[src/rtl/serial_add_pkg.sv]
// Shared types and sizing helpers for the bit-serial adder sequencer.
// The optional signed-overflow output is enabled by defining SERIAL_ADD_OVF_EN.
package serial_add_pkg;

    typedef enum logic [1:0] {
        IDLE = 2'd0,
        RUN  = 2'd1,
        DONE = 2'd2
    } state_e;

    localparam int DEFAULT_WIDTH = 8;

    // Bit-counter width. WIDTH is at least 2, so $clog2 never yields zero.
    function automatic int cnt_w(input int width);
        return (width > 1) ? $clog2(width) : 1;
    endfunction

endpackage

[src/rtl/serial_add_ctrl_fa_cell.sv]
// One-bit combinational full adder.
// This is the single adder cell that the serial sequencer time-shares.
module fa_cell (
    input  logic a,
    input  logic b,
    input  logic ci,
    output logic s,
    output logic co
);

    assign s  = a ^ b ^ ci;
    assign co = (a & b) | (ci & (a ^ b));

endmodule

[src/rtl/serial_add_ctrl.sv]
// Bit-serial WIDTH-bit adder: it pushes one bit pair per clock, LSB first, through a single fa_cell.
// Defining SERIAL_ADD_OVF_EN adds the registered signed-overflow output ovf.
module serial_add_ctrl
    import serial_add_pkg::*;
#(
    parameter int WIDTH = DEFAULT_WIDTH
) (
    input  logic             clk,
    input  logic             rst,
    input  logic             start,
    input  logic [WIDTH-1:0] a,
    input  logic [WIDTH-1:0] b,
    input  logic             cin,
    output logic             busy,
    output logic             done,
    output logic [WIDTH-1:0] sum,
    output logic             cout,
`ifdef SERIAL_ADD_OVF_EN
    output logic             ovf,
`endif
    output state_e           state_o
);

    localparam int              CNT_W = cnt_w(WIDTH);
    localparam logic [CNT_W-1:0] LAST = CNT_W'(WIDTH - 1);

    state_e           state_q;
    logic [WIDTH-1:0] a_sr_q;
    logic [WIDTH-1:0] b_sr_q;
    logic [WIDTH-1:0] sum_sr_q;
    logic [WIDTH-1:0] sum_q;
    logic [CNT_W-1:0] cnt_q;
    logic             c_q;
    logic             busy_q;
    logic             done_q;
    logic             cout_q;
`ifdef SERIAL_ADD_OVF_EN
    logic             ovf_q;
`endif

    logic             cell_s;
    logic             cell_co;
    logic [WIDTH-1:0] sum_sr_d;

    fa_cell u_fa (
        .a  (a_sr_q[0]),
        .b  (b_sr_q[0]),
        .ci (c_q),
        .s  (cell_s),
        .co (cell_co)
    );

    // Sum bits enter at the MSB, so after WIDTH shifts bit 0 sits at the LSB.
    assign sum_sr_d = {cell_s, sum_sr_q[WIDTH-1:1]};

    always_ff @(posedge clk) begin
        if (rst) begin
            state_q  <= IDLE;
            a_sr_q   <= '0;
            b_sr_q   <= '0;
            sum_sr_q <= '0;
            sum_q    <= '0;
            cnt_q    <= '0;
            c_q      <= 1'b0;
            busy_q   <= 1'b0;
            done_q   <= 1'b0;
            cout_q   <= 1'b0;
`ifdef SERIAL_ADD_OVF_EN
            ovf_q    <= 1'b0;
`endif
        end else begin
            // Status flags trail the state by one edge, so every output is a plain flop.
            busy_q <= (state_q == RUN);
            done_q <= (state_q == DONE);
            case (state_q)
                IDLE: begin
                    if (start) begin
                        a_sr_q  <= a;
                        b_sr_q  <= b;
                        c_q     <= cin;
                        cnt_q   <= '0;
                        state_q <= RUN;
                    end
                end
                RUN: begin
                    a_sr_q   <= a_sr_q >> 1;
                    b_sr_q   <= b_sr_q >> 1;
                    sum_sr_q <= sum_sr_d;
                    c_q      <= cell_co;
                    if (cnt_q == LAST) begin
                        sum_q   <= sum_sr_d;
                        cout_q  <= cell_co;
`ifdef SERIAL_ADD_OVF_EN
                        // c_q holds the carry into the MSB while the MSB is being added.
                        ovf_q   <= c_q ^ cell_co;
`endif
                        state_q <= DONE;
                    end else begin
                        cnt_q <= cnt_q + 1'b1;
                    end
                end
                DONE: begin
                    state_q <= IDLE;
                end
                default: begin
                    state_q <= IDLE;
                end
            endcase
        end
    end

    assign busy    = busy_q;
    assign done    = done_q;
    assign sum     = sum_q;
    assign cout    = cout_q;
`ifdef SERIAL_ADD_OVF_EN
    assign ovf     = ovf_q;
`endif
    assign state_o = state_q;

endmodule

[config.mk]
export PLATFORM = asap7
export DESIGN_NAME = serial_add_ctrl
export DESIGN_NICKNAME = d
export VERILOG_FILES = /design/src/rtl/serial_add_pkg.sv /design/src/rtl/serial_add_ctrl_fa_cell.sv /design/src/rtl/serial_add_ctrl.sv
export SDC_FILE = /design/constraint.sdc
export NUM_CORES = 1
export LEC_CHECK = 0
export BUFFER_PORTS_ARGS = -buffer_cell BUFx2_ASAP7_75t_R
export CAP_MARGIN = 0
export CORE_ASPECT_RATIO = 0.75
export CORE_UTILIZATION = 51
export CORNER = BC
export CTS_CLUSTER_DIAMETER = 40
export DETAILED_ROUTE_END_ITERATION = 8
export HOLD_SLACK_MARGIN = 8.0
export PLACE_DENSITY = 0.77
export SLEW_MARGIN = 20
export SYNTH_ARGS = -nofsm -noshare
export SYNTH_HDL_FRONTEND = slang
export SYNTH_SLANG_ARGS = --single-unit
[constraint.sdc]
# times in ps, capacitances in fF
create_clock -name clk -period 187 [get_ports clk]
set_clock_uncertainty 5 [all_clocks]
set_input_delay 46.75 -clock clk [delete_from_list [all_inputs] [get_ports clk]]
set_output_delay 46.75 -clock clk [all_outputs]
set_load 2 [all_outputs]
[asap7_excerpts/config.mk]
# From asap7/config.mk (excerpt)
# A value set with ?= is a default, which the design's own settings replace.
export DONT_USE_CELLS          = *x1p*_ASAP7* *xp*_ASAP7*
export DONT_USE_CELLS          += SDF* ICG*
export IO_PLACER_H             ?= M4
export IO_PLACER_V             ?= M5
export PLACE_DENSITY ?= 0.60
export MIN_ROUTING_LAYER       ?= M2
export MIN_CLK_ROUTING_LAYER   ?= M4
export MAX_ROUTING_LAYER       ?= M7
[asap7_excerpts/tech.lef]
# From asap7/lef/asap7_tech_1x_201209.lef (excerpt)
LAYER M2
  TYPE ROUTING ;
  DIRECTION HORIZONTAL ;
  WIDTH 0.018 ;
  PITCH 0.045 0.036 ;
END M2
LAYER M3
  TYPE ROUTING ;
  DIRECTION VERTICAL ;
  PITCH 0.036 ;
  WIDTH 0.018 ;
END M3
LAYER M4
  TYPE ROUTING ;
  DIRECTION HORIZONTAL ;
  PITCH 0.048 ;
  WIDTH 0.024 ;
END M4
LAYER M5
  TYPE ROUTING ;
  DIRECTION VERTICAL ;
  PITCH 0.048 ;
  WIDTH 0.024 ;
END M5
LAYER M6
  TYPE ROUTING ;
  DIRECTION HORIZONTAL ;
  PITCH 0.064 ;
  WIDTH 0.032 ;
END M6
LAYER M7
  TYPE ROUTING ;
  DIRECTION VERTICAL ;
  PITCH 0.064 ;
  WIDTH 0.032 ;
  TYPE ROUTING ;
  DIRECTION VERTICAL ;
END M7
# From asap7/lef/asap7sc7p5t_28_R_1x_220121a.lef (excerpt)
SITE asap7sc7p5t
  CLASS CORE ;
  SIZE 0.054 BY 0.270 ;
END asap7sc7p5t
[asap7_excerpts/setRC.tcl]
# From asap7/setRC.tcl (excerpt)
# kohm/um and fF/um, for estimates until the routed wires are extracted.
set_layer_rc -layer M2 -resistance 4.62311E-02 -capacitance 1.84542E-01
set_layer_rc -layer M3 -resistance 3.63251E-02 -capacitance 1.53955E-01
set_layer_rc -layer M4 -resistance 2.03083E-02 -capacitance 1.89434E-01
set_layer_rc -layer M5 -resistance 1.93005E-02 -capacitance 1.71593E-01
set_layer_rc -layer M6 -resistance 1.18619E-02 -capacitance 1.76146E-01
set_layer_rc -layer M7 -resistance 1.25311E-02 -capacitance 1.47030E-01
set_wire_rc -signal -resistance 3.23151E-02 -capacitance 1.73323E-01
set_wire_rc -clock -resistance 5.13971E-02 -capacitance 1.44549E-01
[asap7_excerpts/cells.lib]
/* Excerpt of the cell library that the flow read, with its values unchanged. Cells: for some kinds
   of gate, the type with the most total area after synthesis of the first run. Some cells of the
   worst setup path after synthesis of the first run are included. Delay tables are given for some
   arcs of that path, cut to the rows and columns near its slews and loads. Of an arc's conditions,
   only those that set its delay on the path are kept. All files have the units and conditions of
   the first. Other cells, attributes and tables are omitted. */
/* asap7/lib/NLDM/asap7sc7p5t_AO_RVT_FF_nldm_211120.lib.gz */
library (asap7sc7p5t_AO_RVT_FF_nldm_211120) {
  delay_model : table_lookup;
  capacitive_load_unit (1,ff);
  leakage_power_unit : "1pW";
  time_unit : "1ps";
  voltage_unit : "1V";
  nom_temperature : 0;
  nom_voltage : 0.77;
  operating_conditions (PVT_0P77V_0C) {
    process : 1;
    temperature : 0;
    voltage : 0.77;
  }
  lu_table_template (delay_template_7x7_x1) {
    variable_1 : input_net_transition;
    variable_2 : total_output_net_capacitance;
  }
  cell (AOI221x1_ASAP7_75t_R) {
    area : 0.20412;
    leakage_power () {
      value : 61.2019;
    }
    pin (Y) {
      direction : output;
      function : "(!A1 * !B1 * !C) + (!A1 * !B2 * !C) + (!A2 * !B1 * !C) + (!A2 * !B2 * !C)";
      timing () {
        related_pin : "B2";
        timing_sense : negative_unate;
        timing_type : combinational;
        when : "(A1 * !A2 * B1 * !C)";
        cell_fall (delay_template_7x7_x1) {
          index_1 ("5, 10, 20");
          index_2 ("0.72, 1.44");
          values ( \
            "10.1377, 13.1597", \
            "11.0335, 14.0732", \
            "12.6798, 15.9375" \
          );
        }
      }
    }
    pin (A1) {
      direction : input;
      capacitance : 0.975663;
      rise_capacitance : 0.958602;
      fall_capacitance : 0.975663;
    }
    pin (A2) {
      direction : input;
      capacitance : 0.929709;
      rise_capacitance : 0.919729;
      fall_capacitance : 0.929709;
    }
    pin (B1) {
      direction : input;
      capacitance : 0.978058;
      rise_capacitance : 0.962469;
      fall_capacitance : 0.978058;
    }
    pin (B2) {
      direction : input;
      capacitance : 0.937198;
      rise_capacitance : 0.927948;
      fall_capacitance : 0.937198;
    }
    pin (C) {
      direction : input;
      capacitance : 0.953341;
      rise_capacitance : 0.953341;
      fall_capacitance : 0.952166;
    }
  }
}
/* asap7/lib/NLDM/asap7sc7p5t_INVBUF_RVT_FF_nldm_220122.lib.gz */
library (asap7sc7p5t_INVBUF_RVT_FF_nldm_211120) {
  lu_table_template (delay_template_7x7_x1) {
    variable_1 : input_net_transition;
    variable_2 : total_output_net_capacitance;
  }
  cell (BUFx3_ASAP7_75t_R) {
    area : 0.08748;
    pin (Y) {
      direction : output;
      function : "A";
      timing () {
        related_pin : "A";
        timing_sense : positive_unate;
        timing_type : combinational;
        cell_rise (delay_template_7x7_x1) {
          index_1 ("5, 10, 20");
          index_2 ("5.76, 11.52, 23.04");
          values ( \
            "16.1685, 21.4832, 31.7658", \
            "17.6644, 22.9715, 33.2555", \
            "20.3944, 25.6585, 35.9459" \
          );
        }
      }
    }
    pin (A) {
      direction : input;
      capacitance : 0.693513;
      rise_capacitance : 0.693366;
      fall_capacitance : 0.693513;
    }
  }
  cell (INVx3_ASAP7_75t_R) {
    area : 0.0729;
    pin (Y) {
      direction : output;
      function : "!A";
      timing () {
        related_pin : "A";
        timing_sense : negative_unate;
        timing_type : combinational;
        cell_rise (delay_template_7x7_x1) {
          index_1 ("20, 40, 80");
          index_2 ("2.88, 5.76, 11.52");
          values ( \
            "9.47072, 13.0249, 18.538", \
            "12.661, 17.4437, 24.6843", \
            "17.0005, 23.4641, 32.9358" \
          );
        }
      }
    }
    pin (A) {
      direction : input;
      capacitance : 1.95945;
      rise_capacitance : 1.95867;
      fall_capacitance : 1.95945;
    }
  }
}
/* asap7/lib/NLDM/asap7sc7p5t_OA_RVT_FF_nldm_211120.lib.gz */
library (asap7sc7p5t_OA_RVT_FF_nldm_211120) {
  lu_table_template (delay_template_7x7_x1) {
    variable_1 : input_net_transition;
    variable_2 : total_output_net_capacitance;
  }
  cell (OA21x2_ASAP7_75t_R) {
    area : 0.10206;
    pin (Y) {
      direction : output;
      function : "(A1 * B) + (A2 * B)";
      timing () {
        related_pin : "A1";
        timing_sense : positive_unate;
        timing_type : combinational;
        cell_rise (delay_template_7x7_x1) {
          index_1 ("20, 40, 80");
          index_2 ("2.88, 5.76, 11.52");
          values ( \
            "22.6091, 26.9702, 34.9336", \
            "26.8158, 31.2289, 39.2793", \
            "32.3504, 36.7253, 44.8101" \
          );
        }
      }
    }
    pin (A1) {
      direction : input;
      capacitance : 0.618357;
      rise_capacitance : 0.61012;
      fall_capacitance : 0.618357;
    }
    pin (A2) {
      direction : input;
      capacitance : 0.64849;
      rise_capacitance : 0.64849;
      fall_capacitance : 0.648421;
    }
    pin (B) {
      direction : input;
      capacitance : 0.636321;
      rise_capacitance : 0.636321;
      fall_capacitance : 0.629252;
    }
  }
}
/* asap7/lib/NLDM/asap7sc7p5t_SIMPLE_RVT_FF_nldm_211120.lib.gz */
library (asap7sc7p5t_SIMPLE_RVT_FF_nldm_250407) {
  cell (NAND2x1_ASAP7_75t_R) {
    area : 0.08748;
    cell_leakage_power : 73.0228;
    leakage_power () {
      value : 73.0228;
    }
    pin (Y) {
      direction : output;
      function : "(!A) + (!B)";
    }
    pin (A) {
      direction : input;
      capacitance : 1.07898;
      rise_capacitance : 1.07898;
      fall_capacitance : 1.04531;
    }
    pin (B) {
      direction : input;
      capacitance : 1.08055;
      rise_capacitance : 1.07894;
      fall_capacitance : 1.08055;
    }
  }
}
/* asap7/lib/NLDM/asap7sc7p5t_SEQ_RVT_FF_nldm_220123.lib */
library (asap7sc7p5t_SEQ_RVT_FF_nldm_220123) {
  cell (DFFHQNx1_ASAP7_75t_R) {
    area : 0.2916;
    leakage_power () {
      value : 150.698;
    }
    pin (QN) {
      direction : output;
      function : "IQN";
    }
    pin (CLK) {
      direction : input;
      capacitance : 0.52201;
      rise_capacitance : 0.517449;
      fall_capacitance : 0.52201;
    }
    pin (D) {
      direction : input;
      capacitance : 0.62135;
      rise_capacitance : 0.62135;
      fall_capacitance : 0.619256;
    }
    ff (IQN,IQNN) {
      clocked_on : "CLK";
      next_state : "!D";
    }
  }
}
# Word-level counts from Yosys, hierarchy flattened
# Cells that the tools add are included.
dict set report word_totals {
  wordCells 40
  inputBits 20
  latchBits 0
  reg_bits 41
  mem_bits_ro 0
  ram_bits 0
  mem_count 0
}
dict set report classes {
  div_mod_pow 0
  order_cmp 0
  addsub 1
  eq_ne 6
  reduce_logical 6
  multipliers 0
  n_shift 0
  n_mux 12
  bitwise_logic 5
}
# operator n
set op_table {}
lappend op_table {{$pmux 8 s2} 2}
lappend op_table {{$mux 8} 2}
lappend op_table {{$mux 3} 2}
lappend op_table {{$pmux 3 s2} 1}
lappend op_table {{$reduce_and 2->1} 3}
lappend op_table {{$mux 2} 2}
lappend op_table {{$ne 2x2->1 const B} 2}
lappend op_table {{$pmux 2 s2} 1}
lappend op_table {{$add 3x1->3 const B} 1}
lappend op_table {{$eq 3x3->1 const B} 1}
lappend op_table {{$reduce_and 3->1} 1}
lappend op_table {{$and 1x1->1} 2}
lappend op_table {{$eq 2x1->1 const B} 1}
lappend op_table {{$eq 2x2->1 const B} 1}
lappend op_table {{$logic_not 2->1} 1}
lappend op_table {{$ne 2x1->1 const B} 1}
lappend op_table {{$pmux 1 s2} 1}
lappend op_table {{$reduce_bool 2->1} 1}
lappend op_table {{$xor 1x1->1} 2}
lappend op_table {{$mux 1} 1}
lappend op_table {{$or 1x1->1} 1}

# Depth between registers and ports, before layout
# Gate-level depths: netlist of the first run.
dict set report logic_depth {
  depth_word 4
  mapped_depth 5
  depth_no_buf 4
}

# Modules after synthesis
# A second synthesis of the first run with hierarchy kept.
dict set report unflattened {
  hier_cells 177
  area_unflattened_um2 27.133
}
# module cells_per_inst instances area_per_inst_um2
set modules_own_cells {}
lappend modules_own_cells {serial_add_ctrl 174 1 26.783}
lappend modules_own_cells {fa_cell 3 1 0.350}

# Worst setup path before layout of the first run
# No wires, ideal clock.
dict set report synth_timing {
  path_type {flip-flop to flip-flop}
  startpoint {reg state_q[0] (netlist: state_o[0])}
  endpoint {reg c_q}
  setup_ps 12.9
  stages_incl_launch_ff 6
  t_arrival_ps 141.7
  period_less_slack_ps 159.7
  slack_ps 27.3
  path_cell_list {DFFHQNx1 -> INVx3 -> OA21x2 -> BUFx3 -> OA21x2 -> AOI221x1}
}
dict set report synth_between {
  elab_chain_cells 3
  elab_cells_between_ends 6
  classes_between {eq/ne: 2; mux: 1; reduce/logical: 3}
}
# item line
set synth_rtl {}
lappend synth_rtl {{start: declaration} serial_add_ctrl.sv:27} ;# state_e state_q;
lappend synth_rtl {{start signal: assignment} serial_add_ctrl.sv:58} ;# state_q <= IDLE;
lappend synth_rtl {{start signal: assignment} serial_add_ctrl.sv:82} ;# state_q <= RUN;
lappend synth_rtl {{start signal: assignment} serial_add_ctrl.sv:97} ;# state_q <= DONE;
lappend synth_rtl {{$eq 2x1->1 or $logic_not 2->1 (tied branches)} serial_add_ctrl.sv:75} ;# case (state_q)
lappend synth_rtl {{$reduce_bool 2->1 (no source line) or $ne 2x2->1 (tied branches)} --}
lappend synth_rtl {{$reduce_and 2->1 (no source line)} --}
lappend synth_rtl {{end signal: assignment} serial_add_ctrl.sv:80} ;# c_q <= cin;
lappend synth_rtl {{end signal: assignment} serial_add_ctrl.sv:89} ;# c_q <= cell_co;
lappend synth_rtl {{end: declaration} serial_add_ctrl.sv:33} ;# logic c_q;
# Several ways; a longest one is shown, not always the timed one.
# A chain may end at the register's enable or synchronous reset.

# Worst setup path after layout of the first run
dict set report layout_timing {
  startpoint {reg state_q[0] (netlist: state_o[0])}
  endpoint {out state_o[0]}
}
# item line
set layout_lines {}
lappend layout_lines {{end: declaration} serial_add_ctrl.sv:21} ;# output state_e state_o
# No word-level cell between the ends.

# Cells and area after synthesis of the first run, for the excerpt's cell types
# cell n total_area_um2
set synth_cells_by_type {}
lappend synth_cells_by_type {DFFHQNx1 40 11.664}
lappend synth_cells_by_type {AOI221x1 13 2.654}
lappend synth_cells_by_type {NAND2x1 24 2.100}
lappend synth_cells_by_type {OA21x2 14 1.429}
lappend synth_cells_by_type {BUFx3 3 0.262}
lappend synth_cells_by_type {INVx3 1 0.073}
lappend synth_cells_by_type {{types not in the excerpt (19)} 86 7.582}
lappend synth_cells_by_type {{all cells} 181 25.763}

# Worst setup path after synthesis of the first run, arc by arc
# No wires, ideal clock.
dict set report synth_path_start {
  path_type {flip-flop to flip-flop}
  launch_clk_at_ps 0.0
}
# cell pins edges input_transition_ps output_load_fF arc_delay_ps
set synth_arcs {}
lappend synth_arcs {DFFHQNx1 CLK->QN rise->fall 0.0 4.94 46.4}
lappend synth_arcs {INVx3 A->Y fall->rise 34.4 8.84 19.8}
lappend synth_arcs {OA21x2 A1->Y rise->rise 25.3 4.96 26.9}
lappend synth_arcs {BUFx3 A->Y rise->rise 19.1 6.72 21.0}
lappend synth_arcs {OA21x2 B->Y rise->rise 16.7 0.93 17.4}
lappend synth_arcs {AOI221x1 B2->Y rise->fall 7.8 0.62 10.2}
dict set report synth_capture {
  t_arrival_ps 141.7
  required_ps 169.1
  slack_ps 27.3
}

==> results of run 1 <==
## synthesized netlist by cell type (all sizes together)
| cell | count |
|---|---|
| OA211 | 12 |
| AND3 | 5 |
| OR2 | 1 |
| INV | 28 |
| OR5 | 1 |
| DFFHQN | 40 |
| OA21 | 14 |
| NAND2 | 24 |
| AND4 | 1 |
| AOI21 | 8 |
| FA | 1 |
| AO21 | 8 |
| OAI21 | 3 |
| NOR2 | 1 |
| AO32 | 1 |
| BUF | 10 |
| AOI211 | 2 |
| OR3 | 2 |
| AOI221 | 13 |
| AO22 | 2 |
| AND2 | 4 |
## registers in the layout (all words and copies together) (netlist names)
signal / count
b_sr_q: 8
state_o: 2
cnt_q: 3
busy: 1
a_sr_q: 8
sum_sr_q: 7
done: 1
sum: 8
cout: 1
c_q: 1
## worst paths after layout
path                                                to  slack (ps)
worst min register to register     sum[7]$_SDFFE_PP0P_          32
worst max-delay path                        state_o[0]           4
worst min-delay path            b_sr_q[0]$_SDFFE_PP0P_          21
worst max register to register        c_q$_SDFFE_PP0P_          13
## layout by cell type (no fill, tap or decap)
cell / n
DFFHQNx1: 39
BUFx2: 39
INVx1: 26
NAND2x1: 24
OA21x2: 14
AOI221x1: 13
OA211x2: 12
AO21x1: 8
AOI21x1: 8
BUFx3: 8
AND3x1: 5
AND2x2: 4
OAI21x1: 3
OR3x1: 2
AOI211x1: 2
AO22x1: 2
BUFx6f: 2
INVx6: 1
INVx4: 1
OR2x2: 1
OR5x1: 1
NOR2x1: 1
AND4x1: 1
AO32x1: 1
FAx1: 1
BUFx4f: 1
DFFHQNx2: 1
## logic make-up after synthesis
family                     Yosys count
AOI/OAI and AO/OA                   63
DFF                                 40
and+or+nand+nor                     39
buffers and inverters               38
adders and majority gates            1
## area by class of cell
| type | count | area, um^2 |
|---|---|---|
| clock buffers | 8 | 0.627 |
| fillers | 263 | 18.3 |
| inverters | 28 | 1.34 |
| multi-input cells | 103 | 11.9 |
| flip-flops and latches | 40 | 11.7 |
| well taps | 44 | 1.28 |
| repair buffers | 42 | 3.32 |
## timing repair
item,CTS,global route
setup buffers,0,1
endpoints found under the setup margin,1,1
resized for setup,1,1
## per-layer routing
metal	GRT usage (%)	vias to the layer above	part of all wire (%)	wire (um)
M2	14.7	909	39	166
M5	2.40	0	3.8	16
M6	0	0	0	0
M4	2.86	24	8.7	37
M3	12.3	85	48	202
M7	0	-	0	0
M1	-	699	-	-
## per-stage QoR
stage	cells	total power, mW
2_1_floorplan	181	0.445
3_3_place_gp	256	0.465
3_5_place_dp	256	0.466
4_1_cts	264	0.621
5_1_grt	265	0.636
6_report	265	0.621
## power breakdown
group          switching, mW  internal, mW
sequential            0.0135         0.342
clock                  0.103        0.0625
combinational         0.0513        0.0488
## worst min-delay path, stage by stage
cell and delay, ps:
BUFx2 11, NAND2x1 8, AOI221x1 11
==> results_dict.tcl, run 1 <==
set metrics [dict create \
    crit_path_max_fanout 10 \
    setup_violations 0 \
    drt_wl_total_um 423 \
    finalCriticalPeriod_ps 183 \
    drt_iter0_markers 46 \
    core-area_um2 48.4 \
    hold_violations 0 \
    yosys.area_share.simple_pct 13.4 \
    drt-vias-per-instance 6.48 \
    via_count 1717 \
    slew_viol_final 0 \
    avgRoutedWirePerCell_um 1.60 \
    r2r_cells 4 \
    design_area_um2 30.1 \
    r2r-start "state_o[1]$_SDFFE_PP0P_" \
    crit_arrival_ps 131 \
    grt_max_degree 28 \
    synthesis.nets 202 \
    path_cells "INVx4 -> BUFx2" \
    die_area_um2 83.2 \
    synth_comb_area_leader "compound AO/OA/AOI/OAI gates" \
    cts_root_buf "BUFx2" \
    worst_path_max_delay_cell "DFFHQNx2" \
    slew_headroom_pct 80.8 \
    hold_slack_ps 20.6 \
    grt-ovfl-total 0 \
    ys_warn_count 1 \
    top_level_ports 33 \
    finalCritPeriodShare_pct 97.7 \
    drc 0 \
    avgSynthCellArea_um2 0.142 \
    yosysUniqueCellTypes 25 \
    tns_ps 0 \
    p_per_area_mw_per_mm2 20600 \
    synth-seq-area-share_pct 45.3 \
    synthTopCellsByArea "DFFHQNx1, AOI221x1, NAND2x1" \
    nets 241 \
    min_path_cells 3 \
    synth_compound_area_share_pct 31.8 \
    pre_cts_slack_ps 16.7 \
    die_h_um 8.16 \
    grt_pass1_wl_um 701 \
    fin_ws_ps 4.22 \
    rsz0062_at_grt "no" \
    status "finished clean" \
    fmaxAchievable_mhz 5470 \
    place_congestion 0.488 \
    grt_pass1_vias 1618 \
    first_pass_iters 3 \
    synth_top_area_share_pct 45.3 \
    ys_ff_latch 40 \
    dpl_cell_area_um2 29.4 \
    die_x_um 10.2 \
    clk_pin_slew_worst_paths_ps 26 \
    synth_xor_area_share_pct 0 \
    clk_latency_ps 39 \
    dpl.hpwl_um 317 \
    syn_to_final_growth_pct 16.9 \
    grt_use_total_pct 6.56 \
    syn-instance-count 181 \
    finalCoreUtilization_pct 62.2 \
    max-cap-violations 0 \
    drive_above_1_share_pct 38.0 \
    cts_max_path_buffers 2 \
    worst-path-buf-inv 2 \
    clock_sinks 40 \
    postCtsHoldBufs 0 \
    startpoint "state_o[0]$_SDFFE_PP0P_" \
    p_leak_nw 16.7 \
    worstSetupEndpointType "output pin" \
    min_from "b[0]" \
    startpoint_type "flip-flop" \
    cts_tree "done" \
    slowest_delay_ps 56 \
    initial_core_util_pct 53.2 \
    criticalPathCategory "flip-flop to output pin" \
    crit_family "flip-flops" \
    syn_area_um2 25.8 \
    vdd_drop_max_mv 5.86 \
    diodes 0 \
    antenna_left 0 \
    cts_buffers 5 \
    cp.required_ps 135 \
    hold_path.class "primary input to flip-flop" \
    synthAdderAreaFrac_pct 0.792 \
    synth.largest_area_cell "DFFHQNx1" \
    portBuffers 32 \
    crit_cells 2 \
    ctsHtreeMaxLevel 2 \
    rows 22 \
    worstMarginPinSlew_ps 61.3 \
]
No activity file was read; power rests on OpenSTA's default activity.
==> inputs of run 2 (changes only) <==
--- a/config.mk
+++ b/config.mk
@@ -5,6 +5,7 @@
 export SDC_FILE = /design/constraint.sdc
 export NUM_CORES = 1
 export LEC_CHECK = 0
+export ABC_AREA = 1
 export BUFFER_PORTS_ARGS = -buffer_cell BUFx2_ASAP7_75t_R
 export CAP_MARGIN = 0
 export CORE_ASPECT_RATIO = 0.75
@@ -13,7 +14,7 @@
 export CTS_CLUSTER_DIAMETER = 40
 export DETAILED_ROUTE_END_ITERATION = 8
 export HOLD_SLACK_MARGIN = 8.0
-export PLACE_DENSITY = 0.77
+export PLACE_DENSITY = 0.76
 export SLEW_MARGIN = 20
 export SYNTH_ARGS = -nofsm -noshare
 export SYNTH_HDL_FRONTEND = slang
==> results_dict.tcl, run 2 <==
set metrics [dict create \
    syn_to_final_growth_pct 11.7 \
    nets 269 \
    hold_path.class "primary input to flip-flop" \
    ctsHtreeMaxLevel 2 \
    hold_violations 0 \
    clock_sinks 40 \
    via_count 1735 \
    yosysUniqueCellTypes 24 \
    drt_iter0_markers 11 \
    synth.largest_area_cell "DFFHQNx1" \
    synthesis.nets 235 \
    clk_pin_slew_worst_paths_ps 26 \
    antenna_left 0 \
    worstSetupEndpointType "output pin" \
    worstMarginPinSlew_ps 76.0 \
    cp.required_ps 135 \
    crit_path_max_fanout 4 \
    ys_async_sr_fraction_pct 0 \
    ys_top_cells_by_count "DFFHQNx1, AOI21x1, INVx1, NOR2x1" \
    max-cap-violations 0 \
    synth_top_flop_cell "DFFHQNx1" \
    cts_tree "done" \
    initial_core_util_pct 53.7 \
    clk_latency_ps 38 \
    grt-ovfl-total 0 \
    ys_ff_latch 40 \
    syn-instance-count 214 \
    core-area_um2 53.3 \
    fmaxAchievable_mhz 5790 \
    yosysMostFrequentCell "DFFHQNx1" \
    setup_violations 0 \
    multi_input_area_um2 13.8 \
    drt_wl_total_um 422 \
    synthTopCellsByArea "DFFHQNx1, AOI21x1, NOR2x1" \
    rows 23 \
    finalCoreUtilization_pct 60.0 \
    drc 0 \
    portBuffers 32 \
    die_area_um2 90.4 \
    fill_cells 293 \
    synth-seq-area-share_pct 40.8 \
    criticalPathCategory "flip-flop to output pin" \
    grt_pass1_vias 1624 \
    synth_top_area_share_pct 40.8 \
    crit_arrival_ps 121 \
    slew_viol_final 0 \
    tns_ps 0 \
    first_pass_iters 2 \
    finalCritPeriodShare_pct 92.3 \
    avgRoutedWirePerCell_um 1.43 \
    seqCellArea_um2 11.7 \
    grt_pass1_wl_um 693 \
    p_leak_nw 17.6 \
    p_per_area_mw_per_mm2 19800 \
    cts_root_buf "BUFx2" \
    rsz0062_at_grt "no" \
    dpl.hpwl_um 323 \
    grt_use_total_pct 6.20 \
    drt-vias-per-instance 5.88 \
    status "finished clean" \
    ys_warn_count 1 \
    slew_headroom_pct 76.2 \
    die_h_um 8.49 \
    drive_above_1_share_pct 32.5 \
    syn_area_um2 28.6 \
    cts_setup_buffers 0 \
    final_cell_mix "DFFHQNx1, BUFx2, AOI21x1, INVx1, NOR2x1" \
    vdd_drop_max_mv 6.57 \
    diodes 0 \
    grt_max_degree 24 \
    die_x_um 10.7 \
    startpoint_type "flip-flop" \
    finalCriticalPeriod_ps 173 \
    cts_max_path_buffers 2 \
    postCtsHoldBufs 0 \
    cts_buffers 5 \
    top_level_ports 33 \
    place_congestion 0.493 \
    avgSynthCellArea_um2 0.134 \
]
[run 2: cell types whose count changed in the layout (fill, tap and decap cells not counted), sizes merged, moves of 2 or more]
cell,change
NAND2,-6
AND3,-2
BUF,-3
OAI21,+2
AO22,-2
AND2,+2
AOI221,-13
AOI22,+2
NOR2,+28
OR3,-2
AO21,+8
AOI21,+25
OA211,-12
INV,+5
[run 2: logic make-up (layout without fill, tap and decap cells)]
group | Yosys count | count (layout) | synth area share (%)
flip-flops | 40 | 40 | 40.8
AND/OR/NAND/NOR | 56 | 56 | 19.6
buffers and inverters | 45 | 80 | 11.2
XOR/XNOR | 1 | 1 | 0.560
adder cells (fa/ha/maj) | 1 | 1 | 0.713
AO/OA/AOI/OAI | 71 | 71 | 27.3
[run 2: layout make-up]
class | count | share of cell area [%]
clock buffers | 8 | 1.96
inverters | 33 | 5.06
multi-input cells | 129 | 43.0
flip-flops and latches | 40 | 36.5
well taps | 46 | 4.20
repair buffers | 39 | 9.21
[run 2: per-stage QoR]
stage / hold WS [ps] / setup WS [ps] / std cells / area, um^2 / power (mW)
final: 14.1 / 14.4 / 295 / 32.0 / 0.633
after global routing: 12.0 / 8.50 / 295 / 32.0 / 0.651
after CTS: 12.9 / 1.97 / 296 / 32.0 / 0.637
after detailed placement: 36.1 / 18.0 / 288 / 31.4 / 0.482
after global placement: 35.4 / 18.3 / 288 / 31.4 / 0.481
after floorplan: 34.1 / 22.6 / 214 / 28.6 / 0.469
[run 2: layer usage]
layer	up-vias	routed length (um)	track usage, %
M1	740	-	-
M2	913	189	13.9
M3	58	180	10.8
M4	24	34	3.13
M5	0	18	2.74
M6	0	0	0
M7	-	0	0
[run 2: what timing repair did]
action                                  4_1_cts  5_1_grt
gates resized for setup                       0        1
endpoints found under the setup margin        0        1
endpoints found under the hold margin         0        0
[run 2: critical path: stages (launching register included)]
cell and delay [ps]:
DFFHQNx2 55, INVx3 11, BUFx2 17
[run 2: path summary, 6_finish.rpt]
kind / slack, ps / to / from / cells past startpoint
setup / recovery: 14 / state_o[1] / state_o[1]$_SDFFE_PP0P_ / 2
hold / removal: 14 / a_sr_q[7]$_SDFFE_PP0P_ / a[7] / 3
setup reg to reg: 19 / b_sr_q[1]$_SDFFE_PP0P_ / state_o[1]$_SDFFE_PP0P_ / 5
hold reg to reg: 37 / sum_sr_q[7]$_SDFFE_PP0P_ / sum_sr_q[7]$_SDFFE_PP0P_ / 1
[run 2: power breakdown]
| group | switching (mW) | leakage, nW | internal [mW] |
|---|---|---|---|
| clock network | 0.101 | 0.391 | 0.0625 |
| registers | 0.0112 | 6.54 | 0.342 |
| logic | 0.0679 | 10.7 | 0.0481 |
==> inputs of run 3 (changes only) <==
==> constraint.sdc (replaced) <==
# times in ps, capacitances in fF
create_clock -name clk -period 180 [get_ports clk]
set_clock_uncertainty 5 [all_clocks]
set_input_delay 45 -clock clk [delete_from_list [all_inputs] [get_ports clk]]
set_output_delay 45 -clock clk [all_outputs]
set_load 2 [all_outputs]
==> results_dict.tcl, run 3 (same netlist as run 2, synthesis figures left out) <==
set metrics [dict create \
    drc 0 \
    avgRoutedWirePerCell_um 1.40 \
    grt_use_total_pct 6.27 \
    postCtsHoldBufs 0 \
    min_from "b[7]" \
    finalCriticalPeriod_ps 173 \
    diodes 0 \
    path_cells "INVx3 -> BUFx2" \
    ctsResizeCount 0 \
    portBuffers 32 \
    slew_viol_final 0 \
    via_count 1747 \
    syn_to_final_growth_pct 12.1 \
    seqCellArea_um2 11.7 \
    drt_wl_total_um 414 \
    clk_latency_ps 39 \
    grt_pass1_vias 1712 \
    drive_above_1_share_pct 32.5 \
    startpoint_type "flip-flop" \
    crit_path_max_fanout 4 \
    worstMarginPinSlew_ps 73.1 \
    cts_root_buf "BUFx2" \
    core-area_um2 53.3 \
    clk_pin_slew_worst_paths_ps 26 \
    cts_tree "done" \
    crit_arrival_ps 123 \
    status "finished clean" \
    die_x_um 10.7 \
    slowest_delay_ps 56 \
    fill_cells 312 \
    vdd_drop_max_mv 6.72 \
    fmaxAchievable_mhz 5780 \
    rows 23 \
    finalCritPeriodShare_pct 96.2 \
    p_per_area_mw_per_mm2 20600 \
    drt_iter0_markers 54 \
    top_level_ports 33 \
    cts_setup_buffers 0 \
    hold_violations 0 \
    initial_core_util_pct 53.7 \
    rsz0062_at_grt "no" \
    clock_sinks 40 \
    worstSetupEndpointType "output pin" \
    p_leak_nw 17.8 \
    total_power_uw 660 \
    r2r-start "state_o[0]$_SDFFE_PP0P_" \
    criticalPathCategory "flip-flop to output pin" \
    multi_input_area_um2 13.8 \
    r2r_cells 5 \
    hold_path.class "primary input to flip-flop" \
    cts_max_path_buffers 2 \
    ctsHtreeMaxLevel 2 \
    cp.required_ps 130 \
    setup_violations 0 \
    die_h_um 8.49 \
    dpl.hpwl_um 314 \
    first_pass_iters 3 \
    cts_buffers 5 \
    nets 269 \
    drt-vias-per-instance 5.92 \
    worst_path_max_delay_cell "DFFHQNx2" \
    final_cell_mix "DFFHQNx1, BUFx2, AOI21x1, INVx1, NOR2x1" \
    grt-ovfl-total 0 \
    grt_max_degree 29 \
    grt_pass1_wl_um 718 \
    slew_headroom_pct 77.1 \
    place_congestion 0.482 \
    die_area_um2 90.4 \
    min_path_cells 3 \
    startpoint "state_o[1]$_SDFFE_PP0P_" \
    tns_ps 0 \
    max-cap-violations 0 \
    antenna_left 0 \
]
-- run 3: critical path: cells and delay by family (launching register included) --
| family | cells | cell delay [ps] |
|---|---|---|
| flops | 1 | 56 |
| buf+inv | 2 | 27 |
-- run 3: path summary, 6_finish.rpt --
kind                                                  to  slack, ps
worst max-delay path                          state_o[1]          7
worst min-delay path              b_sr_q[7]$_SDFFE_PP0P_         12
worst max register to register     cnt_q[2]$_SDFFE_PP0P_         13
worst min register to register  sum_sr_q[7]$_SDFFE_PP0P_         36
-- run 3: metrics by stage --
stage | hold slack [ps] | utilization (%) | cell area (um^2) | instances | setup WS, ps
after global routing | 10.8 | 60.2 | 32.1 | 295 | 2.48
after floorplan | 34.1 | - | 28.6 | 214 | 15.6
after detailed placement | 35.2 | 59.0 | 31.4 | 287 | 10.1
after CTS | 11.6 | 60.2 | 32.1 | 295 | 3.85
final | 12.2 | 60.2 | 32.1 | 295 | 6.89
after global placement | 35.6 | 59.0 | 31.4 | 287 | 12.4
-- run 3: area by class of cell --
class,instances,area share (%)
inverter,33,5.04
timing repair buffer,39,9.54
sequential,40,36.4
tap,46,4.18
multi-input combinational,129,42.9
clock buffer,8,1.95
-- run 3: layer usage --
metal | vias to the layer above | share of wire [%] | track usage (%) | routed length, um
M1 | 740 | - | - | -
M2 | 921 | 44 | 14.1 | 182
M3 | 64 | 43 | 11.1 | 177
M4 | 22 | 7.2 | 2.76 | 30
M5 | 0 | 5.6 | 2.89 | 23
M6 | 0 | 0 | 0 | 0
M7 | - | 0 | 0 | 0
-- run 3: report_power, final --
group | total, mW | internal (mW) | switching (mW)
Clock | 0.172 | 0.0650 | 0.107
Sequential | 0.367 | 0.356 | 0.0115
Combinational | 0.121 | 0.0509 | 0.0698
